<file path="src/rtl/ic_cpu_bus_axi_bridge_mo.sv">
`default_nettype none
// ============================================================================
// Module   : ic_cpu_bus_axi_bridge_mo
// Purpose  : CPU req/gnt + recv/ack port to AXI4-Lite master bridge with up to
//            OUTSTANDING in-flight transactions, responses in request order.
// Revision : 1.0 - initial release
// ============================================================================
module ic_cpu_bus_axi_bridge_mo #(
  parameter int         ADDR_W      = 32,
  parameter int         DATA_W      = 32,
  parameter int         OUTSTANDING = 4,
  parameter logic [2:0] PROT        = 3'b000
) (
  input  logic                m0_aclk,
  input  logic                m0_aresetn,
  // AW
  output logic                m0_awvalid,
  input  logic                m0_awready,
  output logic [ADDR_W-1:0]   m0_awaddr,
  output logic [2:0]          m0_awprot,
  // W
  output logic                m0_wvalid,
  input  logic                m0_wready,
  output logic [DATA_W-1:0]   m0_wdata,
  output logic [DATA_W/8-1:0] m0_wstrb,
  // B
  input  logic                m0_bvalid,
  output logic                m0_bready,
  input  logic [1:0]          m0_bresp,
  // AR
  output logic                m0_arvalid,
  input  logic                m0_arready,
  output logic [ADDR_W-1:0]   m0_araddr,
  output logic [2:0]          m0_arprot,
  // R
  input  logic                m0_rvalid,
  output logic                m0_rready,
  input  logic [1:0]          m0_rresp,
  input  logic [DATA_W-1:0]   m0_rdata,
  // CPU side
  input  logic                enable,
  input  logic                mem_req,
  output logic                mem_gnt,
  input  logic                mem_wen,
  input  logic [DATA_W/8-1:0] mem_strb,
  input  logic [DATA_W-1:0]   mem_wdata,
  input  logic [ADDR_W-1:0]   mem_addr,
  output logic                mem_recv,
  input  logic                mem_ack,
  output logic                mem_error,
  output logic [DATA_W-1:0]   mem_rdata
);

  localparam int               CNT_W  = $clog2(OUTSTANDING + 1);
  localparam int               STRB_W = DATA_W / 8;
  localparam logic [CNT_W-1:0] C_MAX  = CNT_W'(OUTSTANDING);
  localparam logic [CNT_W-1:0] C_ONE  = CNT_W'(1);

  logic [CNT_W-1:0]       r_cnt;
  logic [OUTSTANDING-1:0] r_order;
  logic                   r_arvalid;
  logic [ADDR_W-1:0]      r_araddr;
  logic                   r_awvalid;
  logic [ADDR_W-1:0]      r_awaddr;
  logic                   r_wvalid;
  logic [DATA_W-1:0]      r_wdata;
  logic [STRB_W-1:0]      r_wstrb;

  logic                   w_head;
  logic                   w_nonempty;
  logic                   w_rsp;
  logic                   w_ar_free;
  logic                   w_aw_free;
  logic                   w_w_free;
  logic                   w_acc;
  logic                   w_acc_rd;
  logic                   w_acc_wr;
  logic [CNT_W-1:0]       w_cnt_nxt;
  logic [CNT_W-1:0]       w_push_idx;
  logic [OUTSTANDING-1:0] w_order_nxt;
  logic                   w_unused;

  // Only bit 1 of a response distinguishes SLVERR/DECERR from OKAY/EXOKAY.
  assign w_unused = ^{m0_bresp[0], m0_rresp[0]};

  // Order FIFO is a shift register: bit 0 is the oldest entry's type (1=write).
  assign w_head     = r_order[0];
  assign w_nonempty = (r_cnt != '0);

  assign mem_recv   = w_nonempty & (w_head ? m0_bvalid : m0_rvalid);
  assign m0_bready  = w_nonempty & w_head & mem_ack;
  assign m0_rready  = w_nonempty & ~w_head & mem_ack;
  assign mem_error  = w_head ? m0_bresp[1] : m0_rresp[1];
  assign mem_rdata  = m0_rdata;
  assign w_rsp      = mem_recv & mem_ack;

  assign w_ar_free  = ~r_arvalid | m0_arready;
  assign w_aw_free  = ~r_awvalid | m0_awready;
  assign w_w_free   = ~r_wvalid  | m0_wready;

  // Grant is gated by reset so the CPU never sees gnt while the bridge is held.
  assign mem_gnt    = m0_aresetn & enable & ((r_cnt < C_MAX) | w_rsp) &
                      (mem_wen ? (w_aw_free & w_w_free) : w_ar_free);
  assign w_acc      = mem_req & mem_gnt;
  assign w_acc_rd   = w_acc & ~mem_wen;
  assign w_acc_wr   = w_acc & mem_wen;

  assign m0_arvalid = r_arvalid;
  assign m0_araddr  = r_araddr;
  assign m0_arprot  = PROT;
  assign m0_awvalid = r_awvalid;
  assign m0_awaddr  = r_awaddr;
  assign m0_awprot  = PROT;
  assign m0_wvalid  = r_wvalid;
  assign m0_wdata   = r_wdata;
  assign m0_wstrb   = r_wstrb;

  always_comb begin
    w_cnt_nxt = r_cnt;
    case ({w_acc, w_rsp})
      2'b10:   w_cnt_nxt = r_cnt + C_ONE;
      2'b01:   w_cnt_nxt = r_cnt - C_ONE;
      default: w_cnt_nxt = r_cnt;
    endcase
  end

  // Pop shifts first, so a same-cycle push lands one slot lower.
  always_comb begin
    w_order_nxt = w_rsp ? (r_order >> 1) : r_order;
    w_push_idx  = r_cnt - (w_rsp ? C_ONE : '0);
    for (int i = 0; i < OUTSTANDING; i++) begin
      if (w_acc && (w_push_idx == CNT_W'(i))) begin
        w_order_nxt[i] = mem_wen;
      end
    end
  end

  always_ff @(posedge m0_aclk or negedge m0_aresetn) begin
    if (!m0_aresetn) begin
      r_cnt     <= '0;
      r_order   <= '0;
      r_arvalid <= 1'b0;
      r_araddr  <= '0;
      r_awvalid <= 1'b0;
      r_awaddr  <= '0;
      r_wvalid  <= 1'b0;
      r_wdata   <= '0;
      r_wstrb   <= '0;
    end else begin
      r_cnt   <= w_cnt_nxt;
      r_order <= w_order_nxt;

      if (w_acc_rd) begin
        r_arvalid <= 1'b1;
        r_araddr  <= mem_addr;
      end else if (m0_arready) begin
        r_arvalid <= 1'b0;
      end

      // AW and W retire independently; a refill keeps valid high with new payload.
      if (w_acc_wr) begin
        r_awvalid <= 1'b1;
        r_awaddr  <= mem_addr;
        r_wvalid  <= 1'b1;
        r_wdata   <= mem_wdata;
        r_wstrb   <= mem_strb;
      end else begin
        if (m0_awready) r_awvalid <= 1'b0;
        if (m0_wready)  r_wvalid  <= 1'b0;
      end
    end
  end

endmodule
`default_nettype wire

</file>
<file path="config.mk">
export PLATFORM = ihp-sg13g2
export DESIGN_NAME = ic_cpu_bus_axi_bridge_mo
export DESIGN_NICKNAME = d
export VERILOG_FILES = /design/src/rtl/ic_cpu_bus_axi_bridge_mo.sv
export SDC_FILE = /design/constraint.sdc
export NUM_CORES = 1
export LEC_CHECK = 0
export ABC_AREA = 1
export BUFFER_PORTS_ARGS = -buffer_cell sg13g2_buf_2
export CORE_MARGIN = 22
export CORE_UTILIZATION = 47
export CTS_CLUSTER_DIAMETER = 200
export CTS_CLUSTER_SIZE = 8
export DETAILED_ROUTE_END_ITERATION = 10
export GPL_TIMING_DRIVEN = 0
export HOLD_SLACK_MARGIN = 0.05
export PLACE_DENSITY = 0.78
export SETUP_SLACK_MARGIN = 0.3
export SLEW_MARGIN = 20
export SYNTH_ARGS = -nofsm -noshare
export SYNTH_HDL_FRONTEND = slang
export SYNTH_SLANG_ARGS = --single-unit
</file>
<file path="constraint.sdc">
create_clock -name m0_aclk -period 1.8 [get_ports m0_aclk]
set_clock_uncertainty 0.05 [all_clocks]
set_input_delay 0.09 -clock m0_aclk [delete_from_list [all_inputs] [get_ports m0_aclk]]
set_output_delay 0.09 -clock m0_aclk [all_outputs]
set_load 0.01 [all_outputs]
</file>
==> results.txt, run 1 <==
----------------------------------------------------
[Min path]
  Type of the worst min-delay path ... input pin to flop
  Min-delay src ... enable
  Hold Path Stages ... 7
  End of the worst hold path ... r_cnt[2]

[Routing]
  Routed wire length per instance ... 28.8 microns
  Average vias per placed instance ... 5.31
  Number of violations reported at the end of detailed-routing iteration 0 ... 215
  Routed vias ... about 4700
  Remaining DRCs ... 0
  Antenna Violating Nets Remaining ... 0
  WL final ... 25700 microns
  Router iterations before antenna repair ... 4

[Worst setup path]
  Reg-to-reg endpoint ... m0_awaddr[17]
  Crit Path Class ... flop to flop
  CP Data Arrival Time ... 1.63 ns
  Crit-path max FO ... 8
  Worst reg2reg path depth ... 14
  Crit-path max cell delay ... 0.20 ns
  Top cell by count, worst path ... nand2_2
  Data required time at the worst endpoint ... 1.96 ns
  Reg2reg start ... r_cnt[0]
  Setup slack, reg-to-reg ... 0.33 ns
  CP max-delay cell ... dfrbpq_2
  CP cell instances ... nor2_2 > nand2_2 > nand3_1 > nand2_2 > nand2_2 > nand2_2 > nand3_1 > inv_2 > nand2_2 > buf_8 > buf_16 > buf_8 > buf_8 > o21ai_1
  Critical path capture point type ... flop
  Worst setup SP type ... flop

[Synth]
  Most frequent cells after synthesis ... nand2_1, dfrbpq_1, o21ai_1
  Synthesis warning total ... 1
  Post-synthesis sequential area ratio ... 0.623
  Share of Yosys cell area claimed by the top area cell type ... 0.623
  Cell area after synthesis ... 8640 sq um
  Synth top area cells ... dfrbpq_1, o21ai_1, nand2_1
  Instance count of the mapped netlist ... 520
  Leading cell type by number of instances after synthesis ... nand2_1
  Primary FF master, synth ... dfrbpq_1
  Average size of a mapped cell ... 16.6 sq um
  Dominant cell type by area after synthesis ... dfrbpq_1
  Unique masters post-synth ... 22
  Yosys reg bits ... 110

[STA]
  Number of max-fanout violations in the final report ... 1
  RSZ-0062 raised after global routing ... yes
  Final critical-path required period ... 1.47 ns
  Headroom to the max-slew limit ... 0.903
  Portion of the clock cycle consumed by the worst path in the final layout ... 0.817
  Final hold slack ... ~0.11 ns
  Final Hold Violating Endpoints ... 0
  Maximum frequency from static timing analysis ... around 680 MHz
  Setup-failing EPs final ... 0
  Worst Tran Pin Value ... between 0.2 and 0.25 ns
  Slew Viols, Final ... 0
  Post-route worst setup slack ... 0.329 ns

[Floorplan]
  Height of the die ... 180 microns
  Well Taps ... 0
  Effective utilization at floorplan ... 0.483
  Horizontal die dimension ... 180 microns
  Count of boundary I/O pins ... 261
  Floorplan die area ... 32300 sq um
  Floorplan Core Area ... between 15000 and 20000 sq um
  Number of standard-cell rows in the floorplan ... 35

[Layout]
  Area occupied by multi-input gates ... 2260 sq um
  Register Area ... 5390 sq um
  Final core utilization ... 0.737
  Count of filler cells inserted in the layout ... 734
  Final net count ... 1007
  Area growth from synthesis to layout ... 52.7%
  Share of cells above drive strength 1 ... 0.333
  N_diodes ... 0

[CTS]
  CTS tree ... done
  Clock slew at the register clock pins of the worst setup and hold paths ... 0.04 ns
  Clock root buffer ... buf_4
  Number of clock buffers inserted by TritonCTS ... 17
  Insertion delay to the later sink of the worst-skew pair ... 0.34 ns
  Maximum level of the CTS H-tree ... 4
  Largest buffer count on any clock path ... 2
  Number of sinks driven by the clock tree ... 110

[Global routing]
  First-pass GRT wire length ... 36300 microns
  Overflow left after global routing ... 0
  Total global routing track utilization ... 0.103
  Via count of the first global-routing pass ... ~4900
  Largest net degree at the start of global routing ... 17
  Number of antenna violations at the first check in global routing ... 0

[Power and ir drop]
  Maximum vdd ir drop ... approximately 7000 uV
  Power density cells ... 661 nW/um^2
  Design Power ... 8.72 mW
  Leak Pwr ... 423 nW

[Placed design]
  Placed wire-length estimate ... 19500 microns
  Weighted congestion reported at the end of routability-driven placement ... 0.588
  Setup slack after placement ... -0.684 ns
  Count of input and output buffers ... 220

[Run status]
  Result of the run ... finished, violations left
  Failing checks ... fanout limit

[Flow run]
  Max-cap violations ... 0

----------------------------------------------------
-- repair_timing --
| action | 4_1_cts | 5_1_grt |
|---|---|---|
| gates resized for setup | 44 | 42 |
| cloned | 0 | 0 |
| endpoints found under the setup margin | 110 | 89 |
| endpoints found under the hold margin | 110 | 0 |
| pin swaps | 5 | 14 |
| setup buffers | 5 | 9 |
| hold buffers | 74 | 0 |
-- per-stage QoR --
| step | setup TNS, ns | instances | cell area, sq um |
|---|---|---|---|
| after floorplan | 0 | 525 | 8680 |
| after global placement | -75.93 | 745 | 10700 |
| after detailed placement | -59.13 | 785 | 11000 |
| after CTS | 0 | 883 | 12800 |
| after global routing | 0 | 892 | 13200 |
| final | 0 | 892 | 13200 |
-- sequential cells by signal (all words and copies together) (netlist names) --
name	cells
m0_araddr	32
m0_arvalid	1
m0_awaddr	32
m0_awvalid	1
m0_wdata	32
m0_wstrb	4
m0_wvalid	1
r_cnt	3
r_order	4
-- layout make-up --
type / instances / area share
tie: 6 / 0.00330
sequential: 110 / 0.409
multi-input combinational: 269 / 0.171
clock inverter: 2 / 0.000825
clock buffer: 17 / 0.0297
buffer: 60 / 0.0500
timing repair buffer: 348 / 0.303
inverter: 80 / 0.0337
-- power breakdown --
group | internal (mW) | switching, mW
clock | 0.675 | 0.563
sequential | 4.76 | 0.371
combinational | 1.12 | 1.23
-- routing by layer --
| layer | up-vias | GRT usage | routed length, microns |
|---|---|---|---|
| Metal1 | 2409 | - | - |
| Metal2 | 2182 | 0.272 | 14400 |
| Metal3 | 145 | 0.149 | 10300 |
| Metal4 | 2 | 0.00573 | 928 |
| Metal5 | - | 0 | 1 |
-- worst max path at each step --
stage	to	start	cells after the start	slack (ns)
3_3_place_gp	m0_wdata[17]	m0_aresetn	10	-0.73
6_report	m0_awaddr[17]	r_cnt[0]	14	0.33
3_5_place_dp	m0_awaddr[22]	m0_aresetn	15	-0.68
2_1_floorplan	m0_araddr[10]	r_cnt[0]	13	0.44
4_1_cts	m0_wdata[23]	r_cnt[1]	14	0.30
5_1_grt	m0_awaddr[26]	r_cnt[2]	14	0.25
-- cell usage in the layout, fill, tap and decap left out --
master and instances:
a21oi_1 2, nand4_1 1, and2_1 1, mux2_1 2
nand2b_1 1, nand2_2 7, buf_16 5, nor2b_1 3
nand2_1 127, nand3_1 12, nor2_2 1, and3_1 2
buf_2 224, dfrbpq_1 107, nor2_1 2, o21ai_1 105
dfrbpq_2 3, tielo 6, nand3b_1 1, buf_4 19
inv_4 1, inv_2 2, dlygate4sd3_1 74, buf_1 69
buf_8 34, a21oi_2 1, inv_1 79, xnor2_1 1
-- logic make-up after synthesis --
family / after synthesis / synth area share
mux: 2 / 0.00420
compound gates: 108 / 0.113
buf+inv: 140 / 0.116
simple gates: 158 / 0.141
other cells: 1 / 0.000840
xor+xnor: 1 / 0.00168
flops: 110 / 0.623
-- worst max-delay path: cells and delay by family (launching register included) --
family                 cells  cell delay (ns)
and+or+nand+nor            8             0.60
buffers and inverters      5             0.41
DFF                        1             0.20
AOI/OAI and AO/OA          1             0.10
Power figures use the tool's default switching activity.
==> run 2, diff against run 1 <==
==> constraint.sdc (replaced) <==
create_clock -name m0_aclk -period 1.4 [get_ports m0_aclk]
set_clock_uncertainty 0.05 [all_clocks]
set_input_delay 0.07 -clock m0_aclk [delete_from_list [all_inputs] [get_ports m0_aclk]]
set_output_delay 0.07 -clock m0_aclk [all_outputs]
set_load 0.01 [all_outputs]
==> results.txt, run 2 (same netlist as run 1, synthesis figures left out) <==
----------------------------------------------------
[Routing]
  Router iterations before antenna repair ... 4 (unchanged)
  WL final ... 28600 microns (+11%)
  Routed wire length per instance ... 30.1 microns (+4.7%)
  Number of violations reported at the end of detailed-routing iteration 0 ... 317 (+47%)
  Average vias per placed instance ... 5.50 (+3.5%)
  Remaining DRCs ... 0 (unchanged)
  Routed vias ... 5213 (+10%)
  Antenna Violating Nets Remaining ... 0 (unchanged)

[Worst setup path]
  Crit-path max cell delay ... 0.20 ns (about the same)
  Worst setup SP type ... flop
  CP cell instances ... nor2_2 > nand2_2 > nand3_1 > nand2_2 > buf_1 > buf_2 > buf_2 > buf_1 > buf_2 > nand3_1 > buf_1 > nand2_2 > nor2b_2 > nand2_1 > nand2_1 > nand2_1
  Family with the most delay on the worst path ... simple AND/OR/NAND/NOR gates
  Crit-path max FO ... 4 (-4)
  CP Data Arrival Time ... 1.78 ns (+0.15 ns)
  Number of buffers and inverters on the critical path ... 6 (+1)
  Critical path capture point type ... flop
  Data required time at the worst endpoint ... 1.57 ns (-0.39 ns)
  CP max-delay cell ... dfrbpq_2
  Crit Path Class ... flop to flop

[Global routing]
  Via count of the first global-routing pass ... 4972 (+1.9%)
  Largest net degree at the start of global routing ... 17 (unchanged)
  Total global routing track utilization ... 0.110 (+0.00749)
  Overflow left after global routing ... 0 (unchanged)
  Number of antenna violations at the first check in global routing ... 0 (unchanged)
  First-pass GRT wire length ... 38900 microns (+7.2%)

[Layout]
  Register Area ... 5390 sq um (unchanged)
  Most frequent standard cell in the layout excluding fill and tap cells ... buf_2
  Area growth from synthesis to layout ... 71.9%
  Most frequent cells in the layout ... buf_2, dfrbpq_1, o21ai_1
  Share of cells above drive strength 1 ... 0.380 (+0.0468)
  Final net count ... 1050 (+4.3%)
  N_diodes ... 0 (unchanged)
  Cell area after layout ... 14900 sq um (+13%)
  Area occupied by multi-input gates ... 2410 sq um (+6.6%)
  Count of filler cells inserted in the layout ... 571 (-22%)
  Number of cells in the finished layout apart from fillers ... 948 (+6.3%)

[STA]
  Headroom to the max-slew limit ... 0.901 (-0.00268)
  RSZ-0062 raised after global routing ... yes
  Worst Tran Pin Value ... 0.249 ns (+0.00671 ns)
  Number of max-fanout violations in the final report ... 1 (unchanged)
  Portion of the clock cycle consumed by the worst path in the final layout ... 1.15 (+0.337)
  Final Hold Violating Endpoints ... 0 (unchanged)
  Setup TNS ... -8.16 ns (-8.16 ns)
  Final hold slack ... 0.102 ns (-0.00303 ns)
  Maximum frequency from static timing analysis ... 619 MHz (-9.0%)
  Slew Viols, Final ... 0 (unchanged)
  Post-route worst setup slack ... -0.215 ns (-0.545 ns)
  Final critical-path required period ... 1.62 ns (+0.145 ns)
  Setup-failing EPs final ... 107 (+107)

[Power and ir drop]
  Power density cells ... 804 nW/um^2 (+22%)
  Maximum vdd ir drop ... 13700 uV (+100%)
  Leak Pwr ... 369 nW (-13%)

[Run status]
  Result of the run ... finished, violations left
  Failing checks ... fanout limit, setup timing

[Floorplan]
  Height of the die ... 180 microns (unchanged)
  Count of boundary I/O pins ... 261 (unchanged)
  Horizontal die dimension ... 180 microns (unchanged)
  Effective utilization at floorplan ... 0.483 (unchanged)
  Number of standard-cell rows in the floorplan ... 35 (unchanged)
  Floorplan Core Area ... 17900 sq um (unchanged)
  Floorplan die area ... 32300 sq um (unchanged)
  Well Taps ... 0 (unchanged)

[CTS]
  CTS tree ... done
  Insertion delay to the later sink of the worst-skew pair ... 0.33 ns (about the same)
  Number of clock buffers inserted by TritonCTS ... 17 (unchanged)
  Clock slew at the register clock pins of the worst setup and hold paths ... 0.04 ns (about the same)
  Largest buffer count on any clock path ... 2 (unchanged)
  Number of sinks driven by the clock tree ... 110 (unchanged)
  Maximum level of the CTS H-tree ... 4 (unchanged)
  Clock root buffer ... buf_4

[Placed design]
  Post-DP Area ... 11100 sq um (+1.3%)
  Placed wire-length estimate ... 19600 microns (+0.53%)
  Count of input and output buffers ... 220 (unchanged)
  Instance count after placement with tap cells included ... 786 (+0.13%)
  Setup slack after placement ... -0.698 ns (-0.0139 ns)
  Weighted congestion reported at the end of routability-driven placement ... 0.622 (+5.8%)

[Flow run]
  Max-cap violations ... 0 (unchanged)

[Min path]
  Type of the worst min-delay path ... input pin to flop

----------------------------------------------------
-- run 2: cell type report --
class | instances | area share
timing repair buffer | 391 | 0.334
inverter | 80 | 0.0300
clock inverter | 2 | 0.000733
clock buffer | 30 | 0.0327
multi-input combinational | 269 | 0.162
buffer | 60 | 0.0744
sequential | 110 | 0.363
tie | 6 | 0.00293
-- run 2: worst reg2reg max path: stages (launching register included) --
cell      delay (ns)
dfrbpq_2        0.20
nor2_2          0.04
nand2_2         0.05
nand3_1         0.10
nand2_2         0.07
buf_1           0.07
buf_2           0.07
buf_2           0.07
buf_1           0.07
buf_2           0.08
nand3_1         0.13
buf_1           0.12
nand2_2         0.04
nor2b_2         0.14
nand2_1         0.10
nand2_1         0.07
nand2_1         0.05
-- run 2: path summary, 6_finish.rpt --
path / start / end / cells past startpoint / slack [ns]
setup / recovery: r_cnt[1] / r_order[1] / 16 / -0.22
hold / removal: enable / r_cnt[2] / 7 / 0.10
setup reg to reg: r_cnt[1] / r_order[1] / 16 / -0.22
hold reg to reg: m0_araddr[0] / m0_araddr[0] / 2 / 0.24
max in group asynchronous: m0_aresetn / m0_awaddr[17] / 5 / 0.40
min in group asynchronous: m0_aresetn / m0_awaddr[21] / 3 / 0.21
-- run 2: where the power goes --
part	total, mW	switching, mW	internal, mW
Sequential	6.66	0.535	6.12
Clock	1.76	0.789	0.971
Combinational	3.52	1.77	1.75
-- run 2: timing repair --
item                       CTS  global route
hold buffers                75             0
setup buffers               39            16
pin swaps                   18            28
gates resized for setup    114            79
setup endpoints to repair  112           113
hold endpoints to repair   112             0
-- run 2: stage by stage --
step                power [mW]   util
floorplan                 7.76      -
global placement          9.23  0.604
detailed placement        9.39  0.621
CTS                       11.6  0.785
global route              12.4  0.829
finish                    11.9  0.829
-- run 2: per-layer routing --
layer	up-vias	wire, microns	track usage	part of all wire
Metal4	0	1580	0.00287	0.055
Metal2	2454	16600	0.317	0.58
Metal3	239	10400	0.144	0.36
Metal5	-	0	0	0
Metal1	2520	-	-	-
==> run 3, diff against run 2 <==
--- a/config.mk
+++ b/config.mk
@@ -8,13 +8,13 @@
 export ABC_AREA = 1
 export BUFFER_PORTS_ARGS = -buffer_cell sg13g2_buf_2
 export CORE_MARGIN = 22
-export CORE_UTILIZATION = 47
+export CORE_UTILIZATION = 51
 export CTS_CLUSTER_DIAMETER = 200
 export CTS_CLUSTER_SIZE = 8
 export DETAILED_ROUTE_END_ITERATION = 10
 export GPL_TIMING_DRIVEN = 0
 export HOLD_SLACK_MARGIN = 0.05
-export PLACE_DENSITY = 0.78
+export PLACE_DENSITY = 0.84
 export SETUP_SLACK_MARGIN = 0.3
 export SLEW_MARGIN = 20
 export SYNTH_ARGS = -nofsm -noshare
==> constraint.sdc (replaced) <==
create_clock -name m0_aclk -period 2.06 [get_ports m0_aclk]
set_clock_uncertainty 0.05 [all_clocks]
set_input_delay 0.103 -clock m0_aclk [delete_from_list [all_inputs] [get_ports m0_aclk]]
set_output_delay 0.103 -clock m0_aclk [all_outputs]
set_load 0.01 [all_outputs]
==> results.txt, run 3 (same netlist as run 1, synthesis figures left out) <==
----------------------------------------------------
[CTS]
  Clock root buffer ... buf_4
  Insertion delay to the later sink of the worst-skew pair ... 0.33 ns (about the same)
  Number of sinks driven by the clock tree ... 110 (unchanged)
  Number of clock buffers inserted by TritonCTS ... 17 (unchanged)
  Clock slew at the register clock pins of the worst setup and hold paths ... 0.04 ns (about the same)
  Largest buffer count on any clock path ... 2 (unchanged)
  CTS tree ... done
  Maximum level of the CTS H-tree ... 4 (unchanged)

[Routing]
  DR WL Metal4 ... 1010 microns (-36%)
  Average vias per placed instance ... 5.45 (-0.89%)
  Routed wire length per instance ... 28.9 microns (-4.0%)
  WL final ... 25500 microns (-11%)
  Number of violations reported at the end of detailed-routing iteration 0 ... 228 (-28%)
  Total routed wire length on the Metal2 layer ... 14400 microns (-13%)
  Router iterations before antenna repair ... 4 (unchanged)
  Routed wl Metal3 ... 10100 microns (-3.1%)
  Routed vias ... 4796 (-8.0%)
  Remaining DRCs ... 0 (unchanged)
  Highest layer used for signal routing ... Metal4
  Antenna Violating Nets Remaining ... 0 (unchanged)

[Min path]
  Type of the worst min-delay path ... input pin to flop
  Min-delay src ... mem_ack
  Hold Path Stages ... 4 (-3)
  End of the worst hold path ... r_cnt[0]

[Power and ir drop]
  Power density cells ... 598 nW/um^2 (-26%)
  Maximum vdd ir drop ... 3700 uV (-73%)
  Leak Pwr ... 371 nW (+0.56%)

[Worst setup path]
  Crit-path max FO ... 8 (+4)
  Worst reg2reg path depth ... 14 (-2)
  Critical path capture point type ... flop
  Crit Path Class ... flop to flop
  Data required time at the worst endpoint ... 2.20 ns (+0.63 ns)
  Reg-to-reg endpoint ... m0_wdata[6]
  Setup slack, reg-to-reg ... 0.42 ns (+0.64 ns)
  Reg2reg start ... r_cnt[2]
  Family with the most delay on the worst path ... buffers and inverters
  Crit-path max cell delay ... 0.21 ns (about the same)
  Top cell by count, worst path ... nand2_2
  Worst setup SP type ... flop
  CP cell instances ... inv_2 > nand2_2 > nand3_1 > nand2_2 > nand2_2 > nand2_1 > nand3_1 > inv_2 > nand2_2 > buf_4 > buf_2 > buf_4 > buf_2 > o21ai_1
  CP max-delay cell ... dfrbpq_2
  Number of buffers and inverters on the critical path ... 6 (unchanged)
  CP Data Arrival Time ... 1.78 ns (about the same)

[Placed design]
  Weighted congestion reported at the end of routability-driven placement ... 0.603 (-3.1%)
  Placed wire-length estimate ... 19200 microns (-1.9%)
  Instance count after placement with tap cells included ... 785 (-0.13%)
  Count of input and output buffers ... 220 (unchanged)

[Floorplan]
  Count of boundary I/O pins ... 261 (unchanged)
  Floorplan die area ... 30300 sq um (-6.0%)
  Height of the die ... 174 microns (-3.0%)
  Well Taps ... 0 (unchanged)
  Floorplan Core Area ... 16700 sq um (-6.6%)
  Number of standard-cell rows in the floorplan ... 34 (-2.9%)
  Horizontal die dimension ... 174 microns (-3.0%)
  Effective utilization at floorplan ... 0.517 (+0.0344)

[Global routing]
  Total global routing track utilization ... 0.111 (+0.000990)
  Number of antenna violations at the first check in global routing ... 0 (unchanged)
  Largest net degree at the start of global routing ... 17 (unchanged)
  Via count of the first global-routing pass ... 4906 (-1.3%)
  Overflow left after global routing ... 0 (unchanged)
  First-pass GRT wire length ... 37700 microns (-3.1%)

[STA]
  Setup TNS ... 0 ns (+8.16 ns)
  Slew Viols, Final ... 0 (unchanged)
  RSZ-0062 raised after global routing ... no
  Final Hold Violating Endpoints ... 0 (unchanged)
  Final hold slack ... 0.0737 ns (-0.0285 ns)
  Maximum frequency from static timing analysis ... 611 MHz (-1.4%)
  Worst Tran Pin Value ... 0.254 ns (+0.00448 ns)
  Final critical-path required period ... 1.64 ns (+0.0228 ns)
  Setup-failing EPs final ... 0 (-100%)
  Number of max-fanout violations in the final report ... 1 (unchanged)
  Portion of the clock cycle consumed by the worst path in the final layout ... 0.795 (-0.359)
  Headroom to the max-slew limit ... 0.899 (-0.00179)

[Run status]
  Failing checks ... fanout limit
  Result of the run ... finished, violations left

[Flow run]
  Max-cap violations ... 0 (unchanged)

[Layout]
  N_diodes ... 0 (unchanged)
  Most frequent standard cell in the layout excluding fill and tap cells ... buf_2
  Share of cells above drive strength 1 ... 0.323 (-0.0570)
  Most frequent cells in the layout ... buf_2, nand2_1, dfrbpq_1
  Area growth from synthesis to layout ... 46.1%
  Number of cells in the finished layout apart from fillers ... 880 (-7.2%)
  Final net count ... 995 (-5.2%)

----------------------------------------------------
==> run 3: area by class of cell <==
type                       instances  area, sq um
sequential                       110         5390
clock buffer                      17          392
buffer                            60          564
clock inverter                     2         10.9
fill                             686         4090
multi-input combinational        269         2250
tie                                6         43.5
timing repair buffer             336         3540
inverter                          80          439
==> run 3: how the worst max path moves through the flow <==
stage,slack (ns),startpoint,depth (start not counted),to
2_1_floorplan,0.70,r_cnt[0],13,m0_araddr[10]
3_3_place_gp,-0.49,m0_aresetn,10,m0_araddr[14]
3_5_place_dp,-0.13,m0_aresetn,13,m0_awaddr[25]
4_1_cts,0.34,r_cnt[0],15,m0_wdata[4]
5_1_grt,0.29,r_cnt[2],14,m0_wdata[6]
6_report,0.42,r_cnt[2],14,m0_wdata[6]
==> run 3: worst reg2reg max path: stages (launching register included) <==
cell	delay, ns
dfrbpq_2	0.21
inv_2	0.07
nand2_2	0.07
nand3_1	0.09
nand2_2	0.08
nand2_2	0.06
nand2_1	0.06
nand3_1	0.13
inv_2	0.06
nand2_2	0.06
buf_4	0.09
buf_2	0.12
buf_4	0.10
buf_2	0.11
o21ai_1	0.14
==> run 3: what timing repair did <==
action	4_1_cts	5_1_grt
pin swaps	1	3
resized for setup	8	14
hold buffers	73	0
hold endpoints to repair	110	0
endpoints found under the setup margin	78	74
setup buffers	2	1
==> run 3: layer usage <==
metal | vias to the layer above | track usage
Metal1 | 2391 | -
Metal2 | 2246 | 0.308
Metal3 | 159 | 0.154
Metal4 | 0 | 0.00313
Metal5 | - | 0
==> run 3: stage by stage <==
step | utilization | setup WS, ns | cell area, sq um | total power, mW
detailed placement | 0.656 | -0.133 | 11000 | 6.35
CTS | 0.753 | 0.336 | 12600 | 7.52
floorplan | - | 0.695 | 8680 | 5.25
global placement | 0.639 | -0.494 | 10700 | 6.23
global route | 0.755 | 0.290 | 12600 | 7.89
finish | 0.755 | 0.422 | 12600 | 7.55
==> run 3: power by group <==
| part | switching, mW | internal (mW) |
|---|---|---|
| Clock | 0.486 | 0.589 |
| Combinational | 1.06 | 0.917 |
| Sequential | 0.333 | 4.16 |
